### src/rtl/seg_display_sched.sv
// Display scheduler: shares one 2-digit seven-seg byte between N_SRC status sources,
// with dwell rotation, button advance and round-robin alert pre-emption. Optional blanking: SEG_SCHED_BLANK_EN.
module seg_display_sched #(
  parameter int N_SRC      = 4,
  parameter int DWELL_BITS = 24,
  parameter int HOLD_BITS  = 22
) (
  input  logic                     CLK,
  input  logic                     RST,
  input  logic [8*N_SRC-1:0]       src_data,
  input  logic                     auto_en,
  input  logic                     btn_next,
  input  logic [N_SRC-1:0]         alert_req,
  output logic [N_SRC-1:0]         alert_ack,
  output logic                     alert_active,
  output logic [$clog2(N_SRC)-1:0] disp_src,
  output logic [7:0]               disp_byte,
  output logic                     disp_blank
);

  localparam int IW = $clog2(N_SRC);

  typedef enum logic {ROTATE = 1'b0, ALERT = 1'b1} state_e;

  state_e                state_q, state_d;
  logic [IW-1:0]         cur_q, cur_d, ret_q, ret_d, lg_q, lg_d;
  logic [IW-1:0]         cur_nxt, gnt_idx;
  logic                  gnt_vld;
  logic [DWELL_BITS-1:0] dwell_q, dwell_d;
  logic [HOLD_BITS-1:0]  hold_q, hold_d;
  logic [N_SRC-1:0]      ack_q, ack_d;
  logic                  active_q;
  logic [IW-1:0]         src_q;
  logic [7:0]            byte_q;
  logic                  blank_d;

  assign cur_nxt = (cur_q == IW'(N_SRC - 1)) ? '0 : cur_q + 1'b1;

  // Round-robin: first requester after the last grant, wrapping at N_SRC.
  always_comb begin
    logic [IW:0] idx;
    gnt_vld = 1'b0;
    gnt_idx = '0;
    idx     = '0;
    for (int k = 0; k < N_SRC; k++) begin
      idx = {1'b0, lg_q} + (IW+1)'(1) + (IW+1)'(k);
      if (idx >= (IW+1)'(N_SRC)) idx = idx - (IW+1)'(N_SRC);
      if (!gnt_vld && alert_req[idx[IW-1:0]]) begin
        gnt_vld = 1'b1;
        gnt_idx = idx[IW-1:0];
      end
    end
  end

  always_comb begin
    state_d = state_q;
    cur_d   = cur_q;
    ret_d   = ret_q;
    lg_d    = lg_q;
    dwell_d = dwell_q;
    hold_d  = hold_q;
    ack_d   = '0;
    case (state_q)
      ROTATE: begin
        if (gnt_vld) begin
          ack_d[gnt_idx] = 1'b1;
          lg_d    = gnt_idx;
          ret_d   = cur_q;
          cur_d   = gnt_idx;
          hold_d  = '0;
          state_d = ALERT;
        end else if (btn_next || (auto_en && (&dwell_q))) begin
          cur_d   = cur_nxt;
          dwell_d = '0;
        end else if (auto_en) begin
          dwell_d = dwell_q + 1'b1;
        end
      end
      ALERT: begin
        hold_d = hold_q + 1'b1;
        if (btn_next || (&hold_q)) begin
          cur_d   = ret_q;
          dwell_d = '0;
          state_d = ROTATE;
        end
      end
      default: state_d = ROTATE;
    endcase
  end

  always_ff @(posedge CLK) begin
    if (RST) begin
      state_q  <= ROTATE;
      cur_q    <= '0;
      ret_q    <= '0;
      lg_q     <= IW'(N_SRC - 1);
      dwell_q  <= '0;
      hold_q   <= '0;
      ack_q    <= '0;
      active_q <= 1'b0;
      src_q    <= '0;
      byte_q   <= '0;
    end else begin
      state_q  <= state_d;
      cur_q    <= cur_d;
      ret_q    <= ret_d;
      lg_q     <= lg_d;
      dwell_q  <= dwell_d;
      hold_q   <= hold_d;
      ack_q    <= ack_d;
      active_q <= (state_d == ALERT);
      src_q    <= cur_d;
      byte_q   <= blank_d ? 8'h00 : src_data[{cur_d, 3'b000} +: 8];
    end
  end

`ifdef SEG_SCHED_BLANK_EN
  logic [3:0] bcnt_q, bcnt_d;
  logic       blank_q;

  // Any source change (re)starts a 16-cycle dark gap.
  always_comb begin
    bcnt_d  = bcnt_q;
    blank_d = blank_q;
    if (cur_d != cur_q) begin
      blank_d = 1'b1;
      bcnt_d  = '0;
    end else if (blank_q) begin
      bcnt_d = bcnt_q + 1'b1;
      if (&bcnt_q) blank_d = 1'b0;
    end
  end

  always_ff @(posedge CLK) begin
    if (RST) begin
      bcnt_q  <= '0;
      blank_q <= 1'b0;
    end else begin
      bcnt_q  <= bcnt_d;
      blank_q <= blank_d;
    end
  end

  assign disp_blank = blank_q;
`else
  assign blank_d    = 1'b0;
  assign disp_blank = 1'b0;
`endif

  assign alert_ack    = ack_q;
  assign alert_active = active_q;
  assign disp_src     = src_q;
  assign disp_byte    = byte_q;

endmodule

### config.mk
export PLATFORM = ihp-sg13g2
export DESIGN_NAME = seg_display_sched
export DESIGN_NICKNAME = d
export VERILOG_FILES = /design/src/rtl/seg_display_sched.sv
export SDC_FILE = /design/constraint.sdc
export NUM_CORES = 1
export LEC_CHECK = 0
export BUFFER_PORTS_ARGS = -buffer_cell sg13g2_buf_2
export CORE_UTILIZATION = 50
export CTS_BUF_LIST = sg13g2_buf_4 sg13g2_buf_8 sg13g2_buf_16
export DETAILED_ROUTE_END_ITERATION = 7
export GPL_TIMING_DRIVEN = 1
export PLACE_DENSITY_LB_ADDON = 0.12
export SYNTH_ARGS = -nofsm -noshare
export SYNTH_HDL_FRONTEND = slang
export SYNTH_SLANG_ARGS = --single-unit
### constraint.sdc
create_clock -name CLK -period 4.65 [get_ports CLK]
set_input_delay 0.465 -clock CLK [delete_from_list [all_inputs] [get_ports CLK]]
set_output_delay 0.465 -clock CLK [all_outputs]
set_load 0.02 [all_outputs]
# Word-level counts from Yosys, hierarchy flattened
# Index checks and enable logic that the tools add are counted.
dict set report word_totals {
  register_bits 65
  latchBits 0
  ramBits 0
  romBits 0
  input_bits 40
  output_inout_bits 16
  elab_cells 89
  mem_count 0
}
dict set report classes {
  n_addsub 11
  n_mul 0
  div_mod_pow 0
  magnitude_cmp 10
  n_eq_ne 5
  shifts 1
  n_mux 37
  bitwise 2
  n_reduce_logical 15
}
# operator count
set op_table {}
lappend op_table {{$mux W24} 4}
lappend op_table {{$pmux W24 S2} 1}
lappend op_table {{$pmux W22 S2} 1}
lappend op_table {{$shiftx A32 B6 Y8} 1}
lappend op_table {{$add A24 B1 Y24 const B} 1}
lappend op_table {{$mux W2} 12}
lappend op_table {{$reduce_and A24 Y1} 1}
lappend op_table {{$add A22 B1 Y22 const B} 1}
lappend op_table {{$mux W22} 1}
lappend op_table {{$reduce_and A22 Y1} 1}
lappend op_table {{$lt A2 B3 Y1 const B} 5}
lappend op_table {{$ge A3 B3 Y1 const B} 4}
lappend op_table {{$mux W1} 11}
lappend op_table {{$bmux W1 S2} 4}
lappend op_table {{$sub A2 B1 Y2 const B} 4}
lappend op_table {{$add A3 B2 Y3 const B} 2}
lappend op_table {{$logic_and A1 B1 Y1} 5}
lappend op_table {{$ne A2 B2 Y1 const B} 2}
lappend op_table {{$pmux W2 S2} 1}
lappend op_table {{$add A2 B1 Y3 const B} 1}
lappend op_table {{$add A3 B1 Y3 const B} 1}
lappend op_table {{$logic_not A1 Y1} 3}
lappend op_table {{$ne A3 B3 Y1 const B} 1}
lappend op_table {{$reduce_and A3 Y1} 1}
lappend op_table {{other kinds (10)} 12}

# Longest topological paths before layout
# Gate-level depths: netlist of the first run.
dict set report logic_depth {
  ltp_word 19
  ltp_mapped 11
  mapped_depth_nobuf 7
}

# Worst setup path after synthesis of the first run
# No wires, ideal clock.
dict set report synth_timing {
  path_type {input -> register}
  from {input alert_req[2]}
  to {register dwell_q[15]}
  setup_ns 0.126
  t_arrival_ns 1.520
  required_ns 4.524
  path_slack_ns 3.004
  cell_stages 9
  n_path_buf 3
  cell_sequence {or4_1 > buf_1 > nor2_1 > buf_2 > a22oi_1 > buf_1 > nor4_2 > a21o_1 > a21oi_1}
}
dict set report synth_between {
  elab_chain_cells 14
  elab_cells_between_ends 20
  cone_classes {eq/ne: 1; mux: 12; reduce/logical: 7}
}
# item line_no
set synth_rtl {}
lappend synth_rtl {{start: declaration} 13} ;# input logic [N_SRC-1:0] alert_req,
lappend synth_rtl {{$bmux W1 S2} 48} ;# if (!gnt_vld && alert_req[idx[IW-1:0]]) begin
lappend synth_rtl {{$mux W1 (not written as such)} 48}
lappend synth_rtl {{$mux W1} 48}
lappend synth_rtl {{$logic_not A1 Y1} 48}
lappend synth_rtl {{$logic_and A1 B1 Y1} 48}
lappend synth_rtl {{$mux W1} 48}
lappend synth_rtl {{$logic_not A1 Y1} 48}
lappend synth_rtl {{$logic_and A1 B1 Y1} 48}
lappend synth_rtl {{$mux W1} 48}
lappend synth_rtl {{$logic_not A1 Y1} 48}
lappend synth_rtl {{$logic_and A1 B1 Y1} 48}
lappend synth_rtl {{$mux W1 *} 48}
lappend synth_rtl {{$ne A2 B2 Y1 (no line) *} --}
lappend synth_rtl {{$reduce_and A3 Y1 (no line) *} --}
lappend synth_rtl {{end signal: assignment} 108} ;# dwell_q <= dwell_d;
lappend synth_rtl {{end: declaration} 29} ;# logic [DWELL_BITS-1:0] dwell_q, dwell_d;
# Mark *: on every way between the ends. The rest lies on a longest branch, timed or not. The select of a mux whose other input is x is not followed.
# A chain may end at the register's enable or synchronous reset.

# Final worst setup path of the first run
dict set report layout_timing {
  from {register hold_q[13]}
  to {register dwell_q[10]}
}
dict set report layout_between {
  elab_chain_cells 4
}
# item line_no
set layout_rtl {}
lappend layout_rtl {{start: declaration} 30} ;# logic [HOLD_BITS-1:0] hold_q, hold_d;
lappend layout_rtl {{start signal: assignment} 109} ;# hold_q <= hold_d;
lappend layout_rtl {{$reduce_and A22 Y1} 81} ;# if (btn_next || (&hold_q)) begin
lappend layout_rtl {{$logic_or A1 B1 Y1} 81}
lappend layout_rtl {{$ne A2 B1 Y1 (no line)} --}
lappend layout_rtl {{$reduce_and A3 Y1 (no line)} --}
# Every way passes these cells.

==> results of run 1 <==
-- stage by stage --
step / hold WS [ns] / utilization, % / total power, mW / worst slack, ns / std cells
floorplan: 0.270 / - / 0.890 / 3.00 / 493
global placement: 0.291 / 57.6 / 0.918 / 2.67 / 536
detailed placement: 0.295 / 57.6 / 0.921 / 2.59 / 536
CTS: 0.157 / 63.8 / 1.68 / 2.62 / 568
global route: 0.154 / 63.8 / 1.72 / 2.47 / 568
finish: 0.181 / 63.8 / 1.66 / 2.62 / 568
-- synth_stat cells (2+ instances only) --
cell type and count:
a22oi_1 4, nand2_1 33, and4_1 3, o21ai_1 23, mux2_2 3, nor4_2 4
xnor2_1 7, dfrbpq_1 65, nand3b_1 5, a21o_1 13, and3_1 7, nor2_1 49
and2_1 8, buf_1 16, xor2_1 11, nand2b_1 11, inv_1 13, a21oi_1 32
buf_4 3, nor4_1 8, a221oi_1 8, mux2_1 15, or2_1 9, nor3_1 5
or4_1 2, nand4_1 18, buf_8 6, nor2b_1 4, nand3_1 28, buf_2 8
-- cells in the final DEF (no fill, tap or decap), types with 9 or more instances in the layout --
master / netlist / routed
dfrbpq_1: 65 / 65
tiehi: 1 / 65
buf_2: 8 / 54
nor2_1: 49 / 49
nand2_1: 33 / 33
a21oi_1: 32 / 32
inv_1: 13 / 28
nand3_1: 28 / 28
o21ai_1: 23 / 23
buf_1: 16 / 22
nand4_1: 18 / 18
buf_16: 0 / 16
mux2_1: 15 / 15
a21o_1: 13 / 13
xor2_1: 11 / 11
nand2b_1: 11 / 11
or2_1: 9 / 9
-- logic make-up (layout without fill, tap and decap cells) --
| group | count (synthesis) | after routing | synth area share, % |
|---|---|---|---|
| xor gates and xnor gates | 18 | 18 | 3.78 |
| buffers and inverters | 48 | 123 | 6.69 |
| other | 2 | 66 | 0.210 |
| and+or+nand+nor | 197 | 197 | 26.3 |
| DFF | 65 | 65 | 46.1 |
| muxes | 18 | 18 | 4.80 |
| AOI/OAI and AO/OA | 81 | 81 | 12.1 |
-- flip-flops by register name, summed over array words and instances (netlist names) --
register	count
alert_ack	4
alert_active	1
disp_byte	8
disp_src	2
dwell_q	24
hold_q	22
lg_q	2
ret_q	2
-- power by group through the flow --
stage	combinational [mW]	clock, mW	sequential, mW
6_report	0.128	0.747	0.786
5_1_grt	0.143	0.790	0.787
4_1_cts	0.128	0.763	0.786
3_5_place_dp	0.127	0	0.794
3_3_place_gp	0.125	0	0.794
2_1_floorplan	0.0886	0	0.802
-- cell type report --
type	count	area [um2]
clock buffer	17	740
clock inverter	15	81.6
fill	673	4800
inverter	15	88.9
multi-input combinational	314	3250
sequential	65	3180
tie	66	479
timing repair buffer	76	650
-- layer usage --
metal   up-vias  share of wire [%]
Metal1     1746                  -
Metal5        -              0.016
Metal2     1385                 52
Metal3       66                 45
Metal4        2                2.9
-- worst max path at each step --
stage / to / slack, ns / cells past startpoint / startpoint
after floorplan: dwell_q[15]$_SDFFE_PP0P_ / 3.00 / 9 / alert_req[2]
after global placement: dwell_q[15]$_SDFFE_PP0P_ / 2.67 / 8 / alert_req[3]
after global routing: dwell_q[22]$_SDFFE_PP0P_ / 2.47 / 6 / dwell_q[8]$_SDFFE_PP0P_
after detailed placement: dwell_q[15]$_SDFFE_PP0P_ / 2.59 / 8 / alert_req[3]
final: dwell_q[10]$_SDFFE_PP0P_ / 2.62 / 8 / hold_q[13]$_SDFFE_PP0P_
after CTS: dwell_q[10]$_SDFFE_PP0P_ / 2.62 / 8 / hold_q[13]$_SDFFE_PP0P_
==> impl_metrics.csv, run 1 <==
group,metric,value,unit
place,placed_cell_area,7650,um2
synthesis,synth-main-ff-cell,"dfrbpq_1",
critical_path,cpMostUsedCell,"nand4_1",
synthesis,synth_top_cell_by_area,"dfrbpq_1",
pwr,p_leak,350,nW
pwr,peakVddDrop,1.87,mV
cts,ctsResizeCount,0,
synthesis,ys_ff_latch,65,
timing,setup_tns,0,ns
timing,fin_skew,0.00696,ns
pwr,p_clk_share,45.0,%
job,maxCapViolations,0,
cells_and_area,final_cell_area,8480,um2
critical_path,r2r_start,"hold_q[13]$_SDFFE_PP0P_",
floorplanning,die_h,153,um
cts,clk_pin_slew,0.03,ns
global_route,overflow,0,
critical_path,cp_num_buf_inv,1,
critical_path,start_kind,"flop",
cts,cts_buffers,17,
critical_path,reg2regPathDepth,8,
floorplanning,tapCellCount,0,
critical_path,r2r_end,"dwell_q[10]$_SDFFE_PP0P_",
pwr,p_switching,0.293,mW
critical_path,arrival,2.37,ns
floorplanning,design.die.area,23300,um2
critical_path,crit_type,"flop to flop",
pwr,p_seq_share,47.3,%
global_route,grt_start_max_net_pins,17,
synthesis,syn_area,6910,um2
routing,first_pass_iters,4,
floorplanning,die_width,153,um
min_path,whs_path_depth,2,
routing,drt_iter0_markers,113,
cts,clock_path_buffers,2,
global_route,metal3_usage,11.6,%
floorplanning,initial_core_util,52.1,%
routing,wl_per_cell,21.6,um
global_route,globalRoutemetal4Util,0,%
timing,slew_headroom,81.8,%
timing,setup_viol,0,
cts,holdBufCountCts,0,
global_route,first_global_vias,3223,
min_path,holdPathEnd,"disp_src[1]$_SDFF_PP0_",
min_path,hold_start,"RST",
cells_and_area,drive_gt1_share,14.6,%
pwr,comb_power_share,7.7,%
cts,htree_num_levels,4,
synthesis,yosysTopAreaCellShare,46.1,%
cts,clock_sinks,65,
min_path,hold_class,"input pin to flop",
cts,cts_setup_buffers,0,
critical_path,max_stage_delay,0.35,ns
floorplanning,ioPinCount,56,
pwr,netSwitchingFraction,17.6,%
routing,drt-metal2-wl,6.42,mm
global_route,busiest_layer,"Metal2",
floorplanning,fp-row-count,30,
timing,max_freq,492,MHz
timing,min_period_over_period,43.7,%
cts,cts-root-buf,"buf_4",
synthesis,avgSynthCellArea,16.1,um2
routing,wl_metal3,5.52,mm
global_route,use_metal2,19.0,%
global_route,grt_use_total,7.43,%
place,io_buffers,54,
synthesis,yosys-top-cells-area,"dfrbpq_1, nor2_1, a21oi_1",
pwr,power.internal,1.37,mW
critical_path,cp.required,4.98,ns
global_route,antenna_found_initial,0,
timing,drv_fanout,1,
critical_path,cp_cell_sequence,"nand4_1 > nor4_2 > a21oi_2 > o21ai_1 > buf_1 > nand4_1 > xor2_1 > nor2_1",
outcome,failed_checks,"fanout limit",
cells_and_area,final_net_count,595,
place,hpwl,9.26,mm
critical_path,worstSetupEndpointType,"flop",
routing,drtAntennaViolNets,0,
critical_path,crit_fanout,8,
synthesis,synth_cells,429,
global_route,grt_pass1_wl,19.9,mm
routing,drt-vias-per-instance,5.63,
routing,metal4_wirelength,352,um
cts,clk-insertion-delay-late,0.46,ns
timing,rsz0062_at_grt,"no",
timing,maxSlewViolCount,0,
place,place_congestion,0.547,
synthesis,synthDistinctLibCells,38,
routing,drcViolationCount,0,
routing,wirelength,12.3,mm
synthesis,yosysWarnings,1,
timing,fin_crit,2.03,ns
cells_and_area,antenna_cells,0,
cells_and_area,area_delta_synth_final,22.6,%
cts,cts_tree,"built",
timing,tightest_slew,0.457,ns
timing,hold_viol_final,0,
outcome,status,"finished with violations",
critical_path,cp_top_family,"simple AND/OR/NAND/NOR gates",
floorplanning,core_area,13300,um2
critical_path,cp_slowest_cell,"o21ai_1",
routing,via_count,3199,
pwr,p_per_area,196,nW/um2
synthesis,yosysSeqAreaShare,46.1,%
critical_path,ff2ff_setup_slack,2.62,ns
(Power assumes the default switching activity.)
==> run 2, diff against run 1 <==
==> constraint.sdc (replaced) <==
create_clock -name CLK -period 2.05 [get_ports CLK]
set_input_delay 0.205 -clock CLK [delete_from_list [all_inputs] [get_ports CLK]]
set_output_delay 0.205 -clock CLK [all_outputs]
set_load 0.02 [all_outputs]
==> run 2 against run 1 <==
  * The flow still finishes with violations (fanout limit)
  * Sequential power rose by 130%
  * Via count increased by 3.7%
  * Register-to-register slack worse by 2.3 ns
  * Final cell count grew 1.4%
  * First-iteration DRC count up 84%
  * Global-route usage is 0.20 points higher
==> impl_metrics.csv, run 2 (same netlist as run 1, synthesis figures left out) <==
group,metric,value,unit
cts,cts_tree,"built",
routing,wirelength,12.5,mm
timing,setup_tns,0,ns
critical_path,r2r_start,"dwell_q[9]$_SDFFE_PP0P_",
timing,maxSlewViolCount,0,
routing,drt_iter0_markers,208,
floorplanning,die_width,153,um
floorplanning,fp-row-count,30,
cells_and_area,final_net_count,603,
cells_and_area,area_delta_synth_final,23.8,%
cts,cts_buffers,17,
routing,via_count,3316,
timing,min_period_over_period,85.0,%
routing,wl_per_cell,21.8,um
timing,max_freq,574,MHz
cells_and_area,top_register,"dwell_q",
critical_path,worstSetupEndpointType,"flop",
pwr,peakVddDrop,7.05,mV
global_route,antenna_found_initial,0,
routing,wl_metal3,5.76,mm
timing,fin_crit,1.74,ns
cells_and_area,antenna_cells,0,
critical_path,arrival,2.07,ns
cts,clock_path_buffers,2,
cts,ctsResizeCount,0,
global_route,first_global_vias,3361,
timing,fin_skew,0.00535,ns
critical_path,start_kind,"flop",
cts,cts-root-buf,"buf_4",
floorplanning,design.die.area,23300,um2
job,maxCapViolations,0,
critical_path,crit_fanout,8,
global_route,overflow,0,
routing,drtAntennaViolNets,0,
critical_path,cp.required,2.38,ns
routing,drcViolationCount,0,
pwr,p_per_area,440,nW/um2
floorplanning,ioPinCount,56,
floorplanning,core_area,13300,um2
floorplanning,tapCellCount,0,
floorplanning,die_h,153,um
timing,drv_fanout,1,
cts,htree_num_levels,4,
place,dp_cells,538,
min_path,hold_start,"src_data[24]",
cells_and_area,largest_reg_flops,24,
outcome,failed_checks,"fanout limit",
timing,tightest_slew,0.391,ns
routing,drt-vias-per-instance,5.76,
cells_and_area,final_cell_mix,"dfrbpq_1, tiehi, buf_2",
critical_path,crit_type,"flop to flop",
routing,first_pass_iters,5,
timing,hold_viol_final,0,
floorplanning,initial_core_util,52.1,%
place,place_congestion,0.548,
timing,slew_headroom,84.4,%
global_route,grt_use_total,7.64,%
timing,setup_viol,0,
cts,clk-insertion-delay-late,0.45,ns
outcome,status,"finished with violations",
cts,clock_sinks,65,
cells_and_area,drive_gt1_share,15.1,%
cells_and_area,instances_no_fill,576,
cells_and_area,fillers,677,
place,io_buffers,54,
global_route,grt_start_max_net_pins,17,
routing,drt-metal2-wl,6.33,mm
global_route,grt_pass1_wl,20.8,mm
min_path,hold_class,"input pin to flop",
cts,clk_pin_slew,0.03,ns
routing,metal4_wirelength,452,um
pwr,p_leak,342,nW
critical_path,startpoint,"dwell_q[9]$_SDFFE_PP0P_",
place,hpwl,9.54,mm
timing,rsz0062_at_grt,"no",
==> run 2: cell count changes in the layout (fill, tap and decap cells not counted) <==
| cell | delta |
|---|---|
| buf_2 | +4 |
| buf_1 | +2 |
| dlygate4sd3_1 | +2 |
==> run 2: worst max-delay path: stages, from the launching register on <==
cell,delay (ns)
dfrbpq_1,0.23
nand4_1,0.20
buf_1,0.18
nor4_1,0.19
a21oi_1,0.17
o21ai_1,0.33
buf_1,0.24
nor2_1,0.08
==> run 2: report_power, final <==
group,internal [mW],switching (mW),total [mW]
registers,1.77,0.0135,1.78
clock network,1.21,0.477,1.69
logic,0.125,0.173,0.299
total,3.11,0.663,3.77
==> run 2: per-layer routing <==
layer   vias up  global-route usage [%]  share of wire (%)
Metal5        -                       0                  0
Metal4        0                       0                3.6
Metal3       88                    12.3                 46
Metal2     1466                    19.1                 50
Metal1     1762                       -                  -
==> run 2: cell type report <==
class	count	area, um2	area share [%]
Multi-Input combinational cell	314	3250	38.0
Sequential cell	65	3180	37.2
Clock buffer	17	740	8.65
Timing Repair Buffer	84	733	8.56
Tie cell	66	479	5.60
Inverter	15	88.9	1.04
Clock inverter	15	81.6	0.954
==> run 2: path summary, 6_finish.rpt <==
| path | slack (ns) | depth (start not counted) | to |
|---|---|---|---|
| worst min register to register | 0.30 | 2 | hold_q[11]$_SDFFE_PP0P_ |
| worst min-delay path | 0.02 | 4 | disp_byte[0]$_SDFF_PP0_ |
| worst max register to register | 0.31 | 7 | dwell_q[20]$_SDFFE_PP0P_ |
| worst max-delay path | 0.31 | 7 | dwell_q[20]$_SDFFE_PP0P_ |
==> run 2: stage by stage <==
stage | util, % | power (mW) | area, um2 | hold WS, ns | setup slack (ns)
CTS | 64.1 | 3.79 | 8510 | 0.00491 | 0.156
floorplan | - | 2.02 | 7380 | 0.270 | 0.550
finish | 64.5 | 3.77 | 8560 | 0.0166 | 0.308
global route | 64.5 | 3.90 | 8560 | 0.00834 | 0.116
detailed placement | 57.8 | 2.09 | 7670 | 0.292 | 0.210
global placement | 57.8 | 2.08 | 7670 | 0.287 | 0.250
==> run 2: repair_timing <==
item / in CTS / in global routing
setup buffers: 0 / 4
setup endpoints to repair: 0 / 4
hold buffers: 1 / 1
hold endpoints to repair: 1 / 1
==> run 3, diff against run 2 <==
==> constraint.sdc (replaced) <==
create_clock -name CLK -period 1.4 [get_ports CLK]
set_input_delay 0.14 -clock CLK [delete_from_list [all_inputs] [get_ports CLK]]
set_output_delay 0.14 -clock CLK [all_outputs]
set_load 0.02 [all_outputs]
==> run 3 against run 2 <==
  * The run ends with fanout limit, setup timing unresolved
  * Final area is 21% higher
  * Non-clock buffer count is 137 higher
  * Power increased by 52%
  * Critical path depth increased by 3
  * Register-to-register slack worse by 0.45 ns
  * Clock power is 47% higher
  * First-iteration DRC count is 35% higher
  * Via count is 18% higher
  * Combinational power increased by 110%
  * Die area stayed put
  * Core utilization up 13 points
  * Setup slack worse by 0.45 ns
  * Critical endpoint is now dwell_q[18]$_SDFFE_PP0P_
==> impl_metrics.csv, run 3 (same netlist as run 1, synthesis figures left out) <==
group,metric,value,unit
routing,drt_iter0_markers,281,
global_route,first_global_vias,3907,
floorplanning,ioPinCount,56,
floorplanning,design.die.area,23300,um2
floorplanning,core_area,13300,um2
routing,first_pass_iters,4,
cells_and_area,area_delta_synth_final,49.3,%
global_route,antenna_found_initial,0,
routing,drt-metal2-wl,8.60,mm
critical_path,crit_fanout,6,
floorplanning,tapCellCount,0,
routing,via_count,3927,
timing,holdWs,0.0996,ns
timing,tightest_slew,0.327,ns
cts,clock_sinks,65,
cts,cts-root-buf,"buf_4",
timing,maxSlewViolCount,0,
pwr,peakVddDrop,7.46,mV
critical_path,max_stage_delay,0.20,ns
cells_and_area,fillers,544,
critical_path,cp_cell_sequence,"nand3_1 > nor4_2 > a21oi_2 > o21ai_1 > buf_4 > buf_8 > buf_2 > nand3_1 > xor2_1 > nor2_1",
timing,setup_tns,-2.43,ns
critical_path,arrival,1.87,ns
routing,metal4_wirelength,643,um
timing,layout_setup_ws,-0.137,ns
timing,fin_crit,1.54,ns
floorplanning,initial_core_util,52.1,%
critical_path,start_kind,"flop",
cells_and_area,final_net_count,740,
global_route,grt_pass1_wl,24.7,mm
cts,clock_path_buffers,2,
timing,drv_fanout,1,
cells_and_area,final_common_cell,"buf_1",
timing,fin_skew,0.00745,ns
routing,wl_per_cell,21.9,um
place,place_congestion,0.546,
critical_path,crit_type,"flop to flop",
cts,clk-insertion-delay-late,0.46,ns
routing,drcViolationCount,0,
timing,setup_viol,31,
global_route,overflow,0,
cells_and_area,top_register,"dwell_q",
cells_and_area,largest_reg_flops,24,
pwr,p_leak,270,nW
cells_and_area,drive_gt1_share,21.5,%
job,maxCapViolations,0,
floorplanning,die_width,153,um
routing,wl_metal3,6.35,mm
critical_path,cp_slowest_cell,"dfrbpq_1",
timing,slew_headroom,87.0,%
routing,drt-vias-per-instance,5.51,
outcome,failed_checks,"fanout limit, setup timing",
critical_path,cp_top_family,"simple AND/OR/NAND/NOR gates",
routing,wirelength,15.6,mm
place,hpwl,10.5,mm
place,io_buffers,54,
timing,max_freq,651,MHz
pwr,p_per_area,554,nW/um2
timing,min_period_over_period,110,%
cells_and_area,antenna_cells,0,
cts,htree_num_levels,4,
pwr,p_total,5.72,mW
cells_and_area,multi_input_area,3390,um2
critical_path,cp_num_buf_inv,3,
critical_path,cp.required,1.74,ns
outcome,status,"finished with violations",
cells_and_area,final_cell_mix,"buf_1, buf_2, tiehi",
cells_and_area,seqCellArea,3190,um2
cts,clk_pin_slew,0.04,ns
global_route,grt_use_total,9.17,%
timing,rsz0062_at_grt,"yes",
timing,hold_viol_final,0,
cts,cts_buffers,17,
place,place_ws,-0.153,ns
min_path,hold_class,"input pin to flop",
critical_path,worstSetupEndpointType,"flop",
cts,cts_tree,"built",
floorplanning,die_h,153,um
floorplanning,fp-row-count,30,
global_route,grt_start_max_net_pins,17,
routing,drtAntennaViolNets,0,
critical_path,cpMostUsedCell,"nand3_1",
## run 3: cell types whose count changed in the layout (fill, tap and decap cells not counted), moves of 5 or more
cell and delta:
nand2_1 -5, buf_8 +13, dlygate4sd3_1 +31, a21oi_1 -6
nand2_2 +5, buf_2 +16, buf_1 +71, nor2_2 +6
nor2_1 -6, a21oi_2 +6
## run 3: path summary, 6_finish.rpt
| path | to | cells past startpoint | slack, ns | start |
|---|---|---|---|---|
| worst max register to register | dwell_q[18]$_SDFFE_PP0P_ | 10 | -0.14 | hold_q[1]$_SDFFE_PP0P_ |
| worst min register to register | hold_q[11]$_SDFFE_PP0P_ | 2 | 0.31 | hold_q[11]$_SDFFE_PP0P_ |
| worst max-delay path | dwell_q[18]$_SDFFE_PP0P_ | 10 | -0.14 | hold_q[1]$_SDFFE_PP0P_ |
| worst min-delay path | alert_active$_SDFF_PP0_ | 5 | 0.1 | btn_next |
## run 3: through the flow
step / cells / area, um2 / utilization, %
2_1_floorplan: 493 / 7380 / -
3_3_place_gp: 621 / 8430 / 63.4
3_5_place_dp: 621 / 8430 / 63.4
4_1_cts: 698 / 9960 / 75.0
5_1_grt: 713 / 10300 / 77.7
6_report: 713 / 10300 / 77.7
## run 3: worst register-to-register path, stage by stage (launching register included)
cell	delay (ns)
dfrbpq_1	0.20
nand3_1	0.15
nor4_2	0.20
a21oi_2	0.14
o21ai_1	0.15
buf_4	0.15
buf_8	0.08
buf_2	0.07
nand3_1	0.11
xor2_1	0.12
nor2_1	0.05
## run 3: per-layer routing
metal | up-vias | share of wire (%) | track usage (%)
Metal4 | 0 | 4.1 | 0.530
Metal3 | 128 | 41 | 13.2
Metal2 | 1754 | 55 | 24.4
Metal1 | 2045 | - | -
Metal5 | - | 0 | 0
## run 3: power by group
part | total [mW] | switching (mW) | internal, mW
clock network | 2.48 | 0.706 | 1.77
logic | 0.624 | 0.301 | 0.323
registers | 2.62 | 0.0239 | 2.59
## run 3: layout make-up
type                            instances  share of cell area, %
Multi-Input combinational cell        314                   32.8
Sequential cell                        65                   30.9
Timing Repair Buffer                  221                   22.8
Clock buffer                           17                   7.17
Tie cell                               66                   4.64
Inverter                               15                  0.879
Clock inverter                         15                  0.791
## run 3: what timing repair did
action / CTS / global route
hold buffers: 33 / 0
setup buffers: 13 / 15
endpoints found under the hold margin: 15 / 0
resized for setup: 9 / 44
endpoints found under the setup margin: 32 / 44
pin swaps: 17 / 31
